File: src/rtl/hbif_cmd_ctrl.sv
// UART command decoder: turns write (0x57 addr data) and read (0x52 addr) byte
// sequences into single register-bus accesses and returns one response byte.
module hbif_cmd_ctrl #(
  parameter int unsigned TIMEOUT_CYCLES = 68750
) (
  input  logic       clk_i,
  input  logic       rst_i,
  input  logic       en_i,
  input  logic       rx_valid_i,
  input  logic [7:0] rx_data_i,
  input  logic       tx_ready_i,
  output logic       tx_valid_o,
  output logic [7:0] tx_data_o,
  output logic       bus_req_o,
  output logic       bus_we_o,
  output logic [7:0] bus_addr_o,
  output logic [7:0] bus_wdata_o,
  input  logic       bus_ack_i,
  input  logic [7:0] bus_rdata_i,
  output logic [1:0] err_o
);

  localparam logic [7:0]  OP_WRITE = 8'h57;
  localparam logic [7:0]  OP_READ  = 8'h52;
  localparam logic [7:0]  RSP_OK   = 8'h4B;
  localparam logic [7:0]  RSP_BAD  = 8'h3F;
  localparam logic [19:0] TMO_MAX  = 20'(TIMEOUT_CYCLES);

  typedef enum logic [2:0] {IDLE, ADDR, DATA, BUS, RESP} state_t;

  state_t      state, state_nxt;
  logic [19:0] tmo_cnt;
  logic        accept_op;
  logic        op_known;
  logic        tmo_hit;

  assign accept_op  = (state == IDLE) && en_i && rx_valid_i;
  assign op_known   = (rx_data_i == OP_WRITE) || (rx_data_i == OP_READ);
  // A byte arriving on the terminal count still wins over the timeout.
  assign tmo_hit    = (tmo_cnt == TMO_MAX) && !rx_valid_i;
  assign bus_req_o  = (state == BUS);
  assign tx_valid_o = (state == RESP);

  always_ff @(posedge clk_i) begin
    if (rst_i) state <= IDLE;
    else       state <= state_nxt;
  end

  always_comb begin
    // NOTE: default first so every path assigns state_nxt and no latch is inferred.
    state_nxt = state;
    unique case (state)
      IDLE: if (accept_op) state_nxt = op_known ? ADDR : RESP;
      ADDR: begin
        if (rx_valid_i)   state_nxt = bus_we_o ? DATA : BUS;
        else if (tmo_hit) state_nxt = IDLE;
      end
      DATA: begin
        if (rx_valid_i)   state_nxt = BUS;
        else if (tmo_hit) state_nxt = IDLE;
      end
      BUS:  if (bus_ack_i)  state_nxt = RESP;
      RESP: if (tx_ready_i) state_nxt = IDLE;
      default: state_nxt = IDLE;
    endcase
  end

  always_ff @(posedge clk_i) begin
    // NOTE: non-blocking assignments so every register samples pre-edge values.
    if (rst_i) begin
      bus_we_o    <= 1'b0;
      bus_addr_o  <= 8'h00;
      bus_wdata_o <= 8'h00;
      tx_data_o   <= 8'h00;
      err_o       <= 2'b00;
      tmo_cnt     <= '0;
    end else begin
      unique case (state)
        IDLE: begin
          if (accept_op) begin
            bus_we_o <= (rx_data_i == OP_WRITE);
            tmo_cnt  <= '0;
            if (!op_known) tx_data_o <= RSP_BAD;
          end
        end
        ADDR, DATA: begin
          if (rx_valid_i) begin
            if (state == ADDR) bus_addr_o  <= rx_data_i;
            else               bus_wdata_o <= rx_data_i;
            tmo_cnt <= '0;
          end else if (tmo_hit) begin
            err_o[0] <= 1'b1;
            tmo_cnt  <= '0;
          end else begin
            tmo_cnt <= tmo_cnt + 20'd1;
          end
        end
        BUS: begin
          if (bus_ack_i)  tx_data_o <= bus_we_o ? RSP_OK : bus_rdata_i;
          if (rx_valid_i) err_o[1]  <= 1'b1;
        end
        RESP: if (rx_valid_i) err_o[1] <= 1'b1;
        default: ;
      endcase
    end
  end

endmodule
File: config.mk
export PLATFORM = asap7
export DESIGN_NAME = hbif_cmd_ctrl
export DESIGN_NICKNAME = d
export VERILOG_FILES = /design/src/rtl/hbif_cmd_ctrl.sv
export SDC_FILE = /design/constraint.sdc
export NUM_CORES = 1
export LEC_CHECK = 0
export BUFFER_PORTS_ARGS = -buffer_cell BUFx4_ASAP7_75t_R
export CORE_MARGIN = 3
export CORE_UTILIZATION = 50
export CORNER = WC
export CTS_CLUSTER_DIAMETER = 30
export DETAILED_ROUTE_END_ITERATION = 10
export PLACE_DENSITY = 0.73
export SETUP_SLACK_MARGIN = 5.0
export SYNTH_ARGS = -nofsm -noshare
export SYNTH_HDL_FRONTEND = slang
export SYNTH_SLANG_ARGS = --single-unit
File: constraint.sdc
# times in ps, capacitances in fF
create_clock -name clk_i -period 790 [get_ports clk_i]
set_input_delay 237 -clock clk_i [delete_from_list [all_inputs] [get_ports clk_i]]
set_output_delay 237 -clock clk_i [all_outputs]
set_load 0.5 [all_outputs]
**Yosys cells after proc, flatten, opt, wreduce, memory -nomap -nowiden**

Index checks and enable logic that the tools add are counted.

- Reductions and logical operators: 18
- Equality and inequality tests: 11
- Add/sub/neg operators: 1
- Bitwise operators: 2
- Multiplexer cells: 18

Operators by type and width:

| kind | count |
|---|---|
| $mux W20 | 3 |
| $pmux W20 S2 | 1 |
| $mux W8 | 4 |
| $mux W3 | 7 |
| $add A20 B1 Y20 const B | 1 |
| $eq A20 B17 Y1 const B | 1 |
| $eq A8 B7 Y1 const B | 2 |
| $pmux W8 S2 | 1 |
| $pmux W3 S5 | 1 |
| $reduce_and A3 Y1 | 4 |
| $eq A3 B2 Y1 const B | 2 |
| $ne A2 B2 Y1 const B | 3 |
| $reduce_and A2 Y1 | 3 |
| $reduce_and A4 Y1 | 1 |
| $reduce_bool A2 Y1 | 2 |
| $reduce_or A2 Y1 | 2 |
| $eq A3 B1 Y1 const B | 1 |
| $eq A3 B3 Y1 const B | 1 |
| $logic_and A1 B1 Y1 | 3 |
| $logic_not A3 Y1 | 1 |
| $ne A2 B1 Y1 const B | 1 |
| $not A1 Y1 | 2 |
| $logic_not A1 Y1 | 1 |
| $logic_or A1 B1 Y1 | 1 |
| $mux W1 | 1 |

- Bits in registers: 50

**Logic depth before layout (Yosys ltp)**

Gate-level depths: netlist of the first run.

- Depth in word-level cells: 5
- Mapped depth: 8
- Gate-level depth less buffers: 5

**Least setup slack after synthesis of the first run**

No wires, ideal clock.

- Path type: input to register
- From: in rx_valid_i
- To: reg tmo_cnt[12]
- Arrival: 545.5 ps
- Required time: 782.1 ps
- Buffers on the path: 3
- Setup slack: 236.6 ps
- Setup time: 7.9 ps
- Stages on the path: 8
- Path through: BUFx6f NOR3x1 AND5x1 AND4x2 OAI22x1 BUFx6f OA211x2 BUFx6f

- Word-level cells in the longest chain between the ends: 5
- Elaborated cells between the ends (all ways): 8
- Those cells by class: eq/ne (1); mux (3); reduce/logical (4)

Ends and longest elaborated chain:

| what | RTL line | RTL |
|---|---|---|
| start, declared | 9 | `input logic rx_valid_i,` |
| $logic_not A1 Y1 | 40 | `assign tmo_hit = (tmo_cnt == TMO_MAX) && !rx_valid_i;` |
| $logic_and A1 B1 Y1 | 40 |  |
| $mux W20 | 91 | `end else if (tmo_hit) begin` |
| $mux W20 | 87 | `if (rx_valid_i) begin` |
| $pmux W20 S2 | 78 | `unique case (state)` |
| end signal, assigned | 95 | `tmo_cnt <= tmo_cnt + 20'd1;` |
| end, declared | 32 | `logic [19:0] tmo_cnt;` |

Several ways; a longest one is shown, not always the timed one.
A chain may end at the register's enable or synchronous reset.

**Final worst setup path of the first run**

- From: reg state[1]
- To: out bus_req_o

- Word-level cells in the longest chain between the ends: 1

Ends and longest elaborated chain:

| what | RTL line | RTL |
|---|---|---|
| start, declared | 31 | `state_t state, state_nxt;` |
| start signal, assigned | 46 | `else state <= state_nxt;` |
| $eq A3 B2 Y1 | 41 | `assign bus_req_o = (state == BUS);` |
| end, declared | 14 | `output logic bus_req_o,` |

No other way between the ends.

==> summary.md, run 1 <==
| Metric | Value |
|---|---|
| Total CTS buffers | `5` |
| WP data required | `553 ps` |
| Share of layout cells above drive strength 1 | `38.0%` |
| Clock Tree Buf Depth | `2` |
| Total core area | `73.2 sq um` |
| CTS H-tree depth | `2` |
| CTS tree | `built` |
| Worst Path Arrival | `417 ps` |
| DP HPWL | `583 microns` |
| DIE AREA | `between 200 and 250 sq um` |
| Pleak | `0.604 uW` |
| Die W | `14.8 microns` |
| Worst hold path depth | `1` |
| Initial Util | `53.1%` |
| Die height | `14.8 microns` |
| GR Overflow Total | `0` |
| Unique cell type count in the Yosys netlist | `27` |
| Gr usage total | `roughly 4.2%` |
| Peak Freq | `approximately 1500 MHz` |
| Worst-Skew Late Latency | `87 ps` |
| Status | `finished clean` |
| Filler Cell Count | `399` |
| R2R cell count | `4` |
| Tot Pwr | `203 uW` |
| Cell Int Power | `134 uW` |
| Clock sink count | `50` |
| Port bufs | `50` |
| # IOs | `51` |
| Worst Path Max Fanout | `9` |
| DRC Markers | `0` |
| Avg Cell Area, Syn | `roughly 0.12 sq um` |
| Reg clk slew, reported paths | `73 ps` |
| Final period utilization | `just over 80%` |
| Post-Synthesis Cells | `around 320` |
| Number of global-route vias before repair | `2429` |
| Maximum VDD drop | `1.37 mV` |
| Global-route wire length before repair | `between 1000 and 1500 microns` |
| Power per Cell Area | `~4600 nW/um^2` |
| Clk pwr share | `17.4%` |
| Unrepaired setup endpoints after global routing | `no` |
| Pin count of the biggest net entering global routing | `23` |
| Routed wire per std cell | `1.93 microns` |
| Pre-antenna DRT Iters | `4` |
| Max cap viols | `0` |
| Clock Tree Root | `BUFx2` |
| # diodes | `0` |
| Setup Skew | `approximately 11 ps` |
| Flop pwr share | `about 42%` |
| # Post-CTS Setup Buffers | `0` |
| Switching share of total power | `33.8%` |
| Sequential area share after synthesis | `approximately 37%` |
| Comb power frac | `approximately two fifths` |
| Setup crit end kind | `output port` |
| Most frequent cells in the layout | `INVx1 (50), DFFHQNx1 (50), BUFx4 (50), OA211x2 (21), AND2x2 (19)` |
| Syn Nets | `about 340` |
| Post-layout minimum cycle time | `~650 ps` |
| Seq cells post-synth | `50` |
| Yosys warns | `1` |
| Final Hold Viols | `0` |
| Fin Setup TNS | `0 ps` |
| Max_slew headroom | `35.1%` |
| Hold Crit Class | `flop to flop` |
| Vias | `around 2600` |
| Final Slew Violations | `0` |
| CTS Hold Bufs | `0` |
| Antenna viol nets, final | `0` |
| CP Launch Type | `flop` |
| Slew @ Worst Pin | `208 ps` |
| Fin nets | `355` |
| Crit path kind | `flop to output port` |
| # setup viols final | `0` |
| Row count | `31` |
| Routed vias/inst | `6.64` |
| Final WL | `764 microns` |
| Sw Pwr | `68.4 uW` |
| 1st-iter DRT viols | `71` |
| Area growth syn-to-layout | `12.1%` |
| Post-CTS Resized | `0` |
| Routability Congestion | `0.548` |
| Synth Cell Area | `38.9 sq um` |
[cell type report]
| class | count | area (sq um) | area share (%) |
|---|---|---|---|
| clock buffers | 7 | 0.875 | 2.01 |
| repair buffers | 50 | 5.10 | 11.7 |
| inverters | 50 | 2.19 | 5.02 |
| multi-input cells | 176 | 19.0 | 43.5 |
| well taps | 62 | 1.81 | 4.15 |
| flip-flops and latches | 50 | 14.6 | 33.5 |
| clock inverters | 1 | 0.0729 | 0.167 |
[Yosys cell counts (all sizes together)]
cell type,instances,area share (%)
XOR2,6,2.5
OR3,6,1.3
NOR3,1,0.41
OR4,10,2.6
AND2,19,4.3
NAND2,18,4.2
OR2,5,1.1
AND3,9,2.0
AND5,7,2.1
OAI22,1,0.37
NOR2,9,2.0
AND4,12,3.2
XNOR2,9,3.7
DFFHQN,50,37
AO21,17,3.8
BUF,39,8.1
AOI21,2,0.60
INV,50,5.6
OA21,7,1.8
OR5,5,1.5
OA211,21,6.3
AOI211,8,3.6
OAI21,4,1.2
[per-layer routing]
layer / global-route usage [%] / wire [microns] / vias to the layer above
M2: 9.15 / 299 / 1388
M7: 0 / 0 / -
M5: 1.61 / 51 / 0
M4: 2.51 / 90 / 36
M1: - / - / 1077
M6: 0 / 0 / 0
M3: 7.25 / 322 / 127
[path summary, 6_finish.rpt]
kind,start,end,slack (ps)
worst min-delay path,tx_data_o[0],tx_data_o[0],85
worst max-delay path,state[1],bus_req_o,136
worst max register to register,state[2],state[0],282
worst min register to register,tx_data_o[0],tx_data_o[0],85
[stage by stage]
stage / hold slack [ps] / instance area (sq um) / cells / util (%) / worst slack, ps
2_1_floorplan: 82.8 / 38.9 / 315 / - / 237
3_3_place_gp: 85.7 / 42.6 / 388 / 58.2 / 175
3_5_place_dp: 85.4 / 42.6 / 388 / 58.2 / 166
4_1_cts: 85.2 / 43.6 / 396 / 59.5 / 137
5_1_grt: 88.7 / 43.6 / 396 / 59.5 / 117
6_report: 84.8 / 43.6 / 396 / 59.5 / 136
[critical path: stages, from the launching register on]
cell and delay, ps:
DFFHQNx1 143, NOR2x1 75, AND2x2 63, BUFx4 47
[power by group through the flow]
stage	logic [uW]	clock network, uW	registers [uW]
2_1_floorplan	76.8	0	82.6
3_3_place_gp	82.0	0	87.9
3_5_place_dp	82.7	0	88.0
4_1_cts	83.0	35.8	85.4
5_1_grt	87.5	37.0	86.2
6_report	82.1	35.2	85.3
[logic make-up after synthesis]
group	synth area share, %
and+or+nand+nor	24.8
AOI/OAI and AO/OA	17.7
buffers and inverters	13.8
DFF	37.5
xor gates and xnor gates	6.19
[flip-flops by register name (all words and copies together), names as in the netlist]
register	flops
bus_addr_o	8
bus_wdata_o	8
bus_we_o	1
err_o	2
state	3
tmo_cnt	20
tx_data_o	8
No activity file was read; power rests on OpenSTA's default activity.
==> inputs of run 2 (changes only) <==
- ABC_AREA: not set -> 1
- clock period: 790 -> 630 ps (I/O delays scaled with it)
==> run 2 against run 1 <==
Compared with the run above: total power grew 29%; synthesized cell count is 16% higher; clock power rose by 6.8%; critical path type unchanged; routed wire length grew 13%; utilization is 0.086 points lower; critical endpoint unchanged; clock-buffer cell count shrank 2; via count is 12% higher; cell count rose by 20%; final area increased by 18%; register-to-register slack worse by 110 ps; critical path depth is 1 higher.
==> summary.md, run 2 <==
| Metric | Value |
|---|---|
| Levels on crit path | `4` |
| Post-Layout Inst Area | `~50 sq um` |
| DIE AREA | `238 sq um` |
| Syn Nets | `386` |
| Pre-CTS setup slack | `approximately 100 ps` |
| # diodes | `0` |
| CP startpoint | `state[0]` |
| Hold Crit Class | `flop to flop` |
| Area leader, netlist | `DFFHQNx1` |
| DR WL M3 | `389 microns` |
| Unique cell type count in the Yosys netlist | `27` |
| Gr usage total | `4.39%` |
| Post-synthesis async set-or-reset flop share | `0%` |
| Max_slew headroom | `46.6%` |
| CTS H-tree depth | `2` |
| Routed length on M2 | `360 microns` |
| Crit path max-delay cell type | `DFFHQNx1` |
| Top-area cell type share of the netlist area | `32.8%` |
| Post-Synthesis Cells | `around 360` |
| Worst Path Max Fanout | `9` |
| Crit-path cells | `INVx2 > NAND2x2 > INVx1 > BUFx4` |
| Fin nets | `430` |
| Die W | `15.4 microns` |
| DP HPWL | `708 microns` |
| Clock sink count | `50` |
| # Post-CTS Setup Buffers | `0` |
| Routed wire per std cell | `1.81 microns` |
| Fin Setup TNS | `0 ps` |
| Max cap viols | `0` |
| Synth Cell Area | `44.5 sq um` |
| Row count | `34` |
| Die height | `15.4 microns` |
| Setup crit end kind | `output port` |
| # setup viols final | `0` |
| CTS tree | `built` |
| GR Overflow Total | `0` |
| WP data required | `441 ps` |
| Max stage delay on crit path | `130 ps` |
| Power per Cell Area | `5110 nW/um^2` |
| Worst-Skew Late Latency | `92 ps` |
| # IOs | `51` |
| Pleak | `0.671 uW` |
| Clock Tree Buf Depth | `2` |
| Launching point of the worst reg2reg path | `tmo_cnt[11]` |
| M4 Wirelength | `61 microns` |
| Crit path kind | `flop to output port` |
| Yosys warns | `1` |
| Unrepaired setup endpoints after global routing | `no` |
| Synth Flop Type | `DFFHQNx1` |
| Delay-heaviest family, CP | `flip-flops` |
| R2R cell count | `9` |
| Most frequent cells in the layout | `INVx1 (61), DFFHQNx1 (50), BUFx4 (50), NAND2x1 (37), NOR2x1 (28)` |
| Reg clk slew, reported paths | `81 ps` |
| CP Buf/Inv Count | `3` |
| Min-Delay Endpoint | `tx_data_o[3]` |
| Commonest cells post-synth | `INVx1 (61), DFFHQNx1 (50), NAND2x1 (37), NOR2x1 (28), AOI21x1 (24)` |
| DRC Markers | `0` |
| Worst reg2reg path endpoint | `tmo_cnt[16]` |
| CTS Hold Bufs | `0` |
| Avg Cell Area, Syn | `0.122 sq um` |
| CP Launch Type | `flop` |
| Routed vias/inst | `6.15` |
| Placed instance area | `slightly above 50 sq um` |
| Seq cells post-synth | `50` |
| Post-layout minimum cycle time | `581 ps` |
| Worst Slack Setup Final | `between 40 and 50 ps` |
| Global-route wire length before repair | `1400 microns` |
| Total core area | `~86 sq um` |
| Routability Congestion | `0.545` |
| Sequential area share after synthesis | `approximately 33%` |
| Peak Freq | `1720 MHz` |
| Commonest non-fill, non-tap cell in the layout | `INVx1` |
| Reg2Reg Setup Slack | `171 ps` |
| Maximum VDD drop | `2.05 mV` |
| Final period utilization | `92.2%` |
| Final Hold Viols | `0` |
| Total CTS buffers | `5` |
| Final Slew Violations | `0` |
| 1st-iter DRT viols | `32` |
| Pre-antenna DRT Iters | `2` |
| Antenna viol nets, final | `0` |
| Final WL | `864 microns` |
| Share of layout cells above drive strength 1 | `36.4%` |
| Final core occ | `about 60%` |
| Count leader, synth | `INVx1` |
| Vias | `about 2900` |
| Pin count of the biggest net entering global routing | `19` |
| Clock Tree Root | `BUFx2` |
| Largest register FFs | `20` |
| Status | `finished clean` |
| Largest reg by FF count | `tmo_cnt` |
| Slew @ Worst Pin | `roughly 170 ps` |
| Port bufs | `50` |
| Worst Path Arrival | `392 ps` |
| Initial Util | `51.6%` |
| Post-CTS Resized | `0` |
| Setup Skew | `~13 ps` |
| Synth top area cells | `DFFHQNx1 (33%), NAND2x1 (7.3%), AOI21x1 (6.3%), INVx1 (6.0%), NOR2x1 (5.5%)` |
| Hold Startpoint | `tx_data_o[3]` |
| Number of global-route vias before repair | `around 2800` |
| Worst hold path depth | `1` |
| Area growth syn-to-layout | `15.3%` |
## run 2: worst max path at each step
stage                             end  slack [ps]
after floorplan            tmo_cnt[6]         160
after global placement    tmo_cnt[16]         104
after detailed placement  tmo_cnt[16]         100
after CTS                   bus_req_o          45
after global routing        bus_req_o          29
final                       bus_req_o          49
## run 2: layer usage
metal	vias up	share of wire (%)	global-route usage (%)
M1	1225	-	-
M2	1543	42	10.1
M3	132	45	8.09
M4	32	7.1	1.23
M5	0	6.0	1.90
M6	0	0	0
M7	-	0	0
## run 2: cell type report
| type | count | area, sq um |
|---|---|---|
| Multi-Input combinational cell | 231 | 25.4 |
| Clock inverter | 3 | 0.525 |
| Timing Repair Buffer | 55 | 5.48 |
| Fill cell | 449 | 35.0 |
| Inverter | 65 | 2.93 |
| Tap cell | 68 | 1.98 |
| Clock buffer | 5 | 0.365 |
| Sequential cell | 50 | 14.6 |
## run 2: cell families (layout without fill, tap and decap cells)
kind of cell	after synthesis	after routing	synth area share (%)
AND/OR/NAND/NOR	138	138	32.7
buffers and inverters	83	128	10.1
flip-flops	50	50	32.8
AO/OA/AOI/OAI	80	80	19.7
XOR/XNOR	13	13	4.69
## run 2: worst reg2reg max path, delay by kind of cell (launching register included)
family / cells / stage delay (ps)
simple gates: 6 / 186
flops: 1 / 132
buf+inv: 1 / 73
compound gates: 2 / 44
## run 2: stage by stage
stage / power, uW / hold slack (ps) / instances
floorplan: 204 / 75.7 / 364
global placement: 228 / 77.4 / 469
detailed placement: 229 / 78.7 / 469
CTS: 265 / 76.5 / 477
global route: 273 / 79.2 / 477
finish: 262 / 75.6 / 477
## run 2: power by group
group / leakage, uW / switching, uW / internal [uW]
Sequential: 0.130 / 9.78 / 97.6
Combinational: 0.530 / 64.1 / 52.3
Clock: 0.0111 / 27.6 / 9.99
Total: 0.671 / 102 / 160
==> inputs of run 3 (changes only) <==
- BUFFER_PORTS_ARGS: -buffer_cell BUFx4_ASAP7_75t_R -> -buffer_cell BUFx2_ASAP7_75t_R
==> run 3 against run 2 <==
Compared with the run above: worst setup slack better by 11 ps; final area is 2.3% lower; flip-flop and latch count stayed put; non-clock buffer count is 1 lower; total power is 0.78% higher; clock power is 27% higher; via count is 0.58% lower; critical path type unchanged; highest routed layer unchanged.
==> summary.md, run 3 (same netlist as run 2, synthesis figures left out) <==
| Metric | Value |
|---|---|
| Worst Path Max Fanout | `9` |
| Largest reg by FF count | `tmo_cnt` |
| Share of layout cells above drive strength 1 | `a little over a third` |
| Hold Startpoint | `tx_data_o[1]` |
| Maximum VDD drop | `1.95 mV` |
| Fin Hold WS | `around 76 ps` |
| Initial Util | `about half` |
| Post-CTS Resized | `0` |
| Placed instance area | `48.8 sq um` |
| Cell Int Power | `163 uW` |
| Worst Path Arrival | `380 ps` |
| Fin nets | `between 400 and 500` |
| # Post-CTS Setup Buffers | `0` |
| Status | `finished clean` |
| Min-Delay Endpoint | `tx_data_o[1]` |
| Launching point of the worst reg2reg path | `tmo_cnt[11]` |
| Tot Pwr | `264 uW` |
| Post-Layout Inst Area | `between 50 and 60 sq um` |
| Crit path kind | `flop to output port` |
| Vias | `2915` |
| DP HPWL | `~700 microns` |
| CP Launch Type | `flop` |
| # setup viols final | `0` |
| Max_slew headroom | `59.8%` |
| Largest register FFs | `20` |
| Post-layout minimum cycle time | `569 ps` |
| CTS tree | `built` |
| Clock sink count | `50` |
| Routed wire per std cell | `between 1.5 and 2 microns` |
| Reg clk slew, reported paths | `80 ps` |
| Switching share of total power | `a little under two fifths` |
| # IOs | `51` |
| WP data required | `approximately 440 ps` |
| R2R cell count | `9` |
| Worst hold path depth | `1` |
| Total core area | `86.3 sq um` |
| Reg2Reg Setup Slack | `177 ps` |
| Hold Crit Class | `flop to flop` |
| CTS H-tree depth | `2` |
| Global-route wire length before repair | `1370 microns` |
| Routed vias/inst | `just over 6` |
| Antenna viol nets, final | `0` |
| GR Overflow Total | `0` |
| Worst-Skew Late Latency | `around 91 ps` |
| Total CTS buffers | `5` |
| Port bufs | `50` |
| Die W | `about 15 microns` |
| Area growth syn-to-layout | `12.6%` |
| Sw Pwr | `100 uW` |
| Flop pwr share | `40.7%` |
| Die height | `approximately 15 microns` |
| DRC Markers | `0` |
| Max cap viols | `0` |
| Row count | `34` |
| Unrepaired setup endpoints after global routing | `no` |
| Clk pwr share | `18.1%` |
| Power per Cell Area | `around 5300 nW/um^2` |
| CP startpoint | `state[0]` |
| Slew @ Worst Pin | `129 ps` |
| Final Slew Violations | `0` |
| Final period utilization | `approximately 90%` |
| Peak Freq | `between 1500 and 2000 MHz` |
| Comb power frac | `41.3%` |
| Number of global-route vias before repair | `2637` |
| Worst reg2reg path endpoint | `tmo_cnt[8]` |
| Clock Tree Buf Depth | `2` |
| Pin count of the biggest net entering global routing | `27` |
| Gr usage total | `4.32%` |
| Routability Congestion | `approximately 0.55` |
| Pleak | `just over 0.6 uW` |
| CTS Hold Bufs | `0` |
| Pre-antenna DRT Iters | `2` |
| Commonest non-fill, non-tap cell in the layout | `INVx1` |
| Fin Setup TNS | `0 ps` |
| Clock Tree Root | `BUFx2` |
| Final WL | `858 microns` |
| # diodes | `0` |
| Most frequent cells in the layout | `INVx1 (61), BUFx2 (58), DFFHQNx1 (50), NAND2x1 (37), NOR2x1 (28)` |
| Setup Skew | `12.5 ps` |
| DIE AREA | `238 sq um` |
| 1st-iter DRT viols | `24` |
| Setup crit end kind | `output port` |
| Final Hold Viols | `0` |
[run 3: cell count changes in the layout (fill, tap and decap cells not counted), sizes merged]
cell  previous run  this run
INV             67        66
[run 3: worst max path at each step]
| stage | to | cells after the start |
|---|---|---|
| 5_1_grt | bus_req_o | 4 |
| 3_5_place_dp | tmo_cnt[18] | 9 |
| 4_1_cts | bus_req_o | 4 |
| 3_3_place_gp | tmo_cnt[18] | 8 |
| 6_report | bus_req_o | 4 |
| 2_1_floorplan | tmo_cnt[6] | 8 |
[run 3: worst max-delay path: stages (launching register included)]
cell and delay [ps]:
DFFHQNx1 130, INVx2 38, NAND2x2 45, INVx1 38, BUFx2 39
[run 3: area by class of cell]
type / count / area (sq um)
Inverter: 65 / 2.93
Tap cell: 68 / 1.98
Timing Repair Buffer: 54 / 3.95
Sequential cell: 50 / 14.6
Multi-Input combinational cell: 231 / 25.4
Clock buffer: 6 / 0.802
Clock inverter: 2 / 0.423
Fill cell: 481 / 36.2
[run 3: layer usage]
layer	wire length, microns	GRT usage [%]	vias to the layer above
M1	-	-	1223
M2	360	9.84	1538
M3	392	8.07	120
M4	61	1.31	34
M5	44	1.76	0
M6	0	0	0
M7	0	0	-
[run 3: per-stage QoR]
step | instances | util, % | worst slack, ps
3_3_place_gp | 468 | 56.6 | 107
2_1_floorplan | 364 | - | 160
6_report | 476 | 58.0 | 60.7
5_1_grt | 476 | 58.0 | 41.0
3_5_place_dp | 468 | 56.6 | 100
4_1_cts | 476 | 58.0 | 55.3
[run 3: power by group through the flow]
stage               Combinational (uW)  Clock, uW  Sequential (uW)
finish                             109       47.7              107
global route                       116       50.3              108
CTS                                111       48.5              108
detailed placement                 111          0              111
global placement                   109          0              111
floorplan                         94.6          0              110
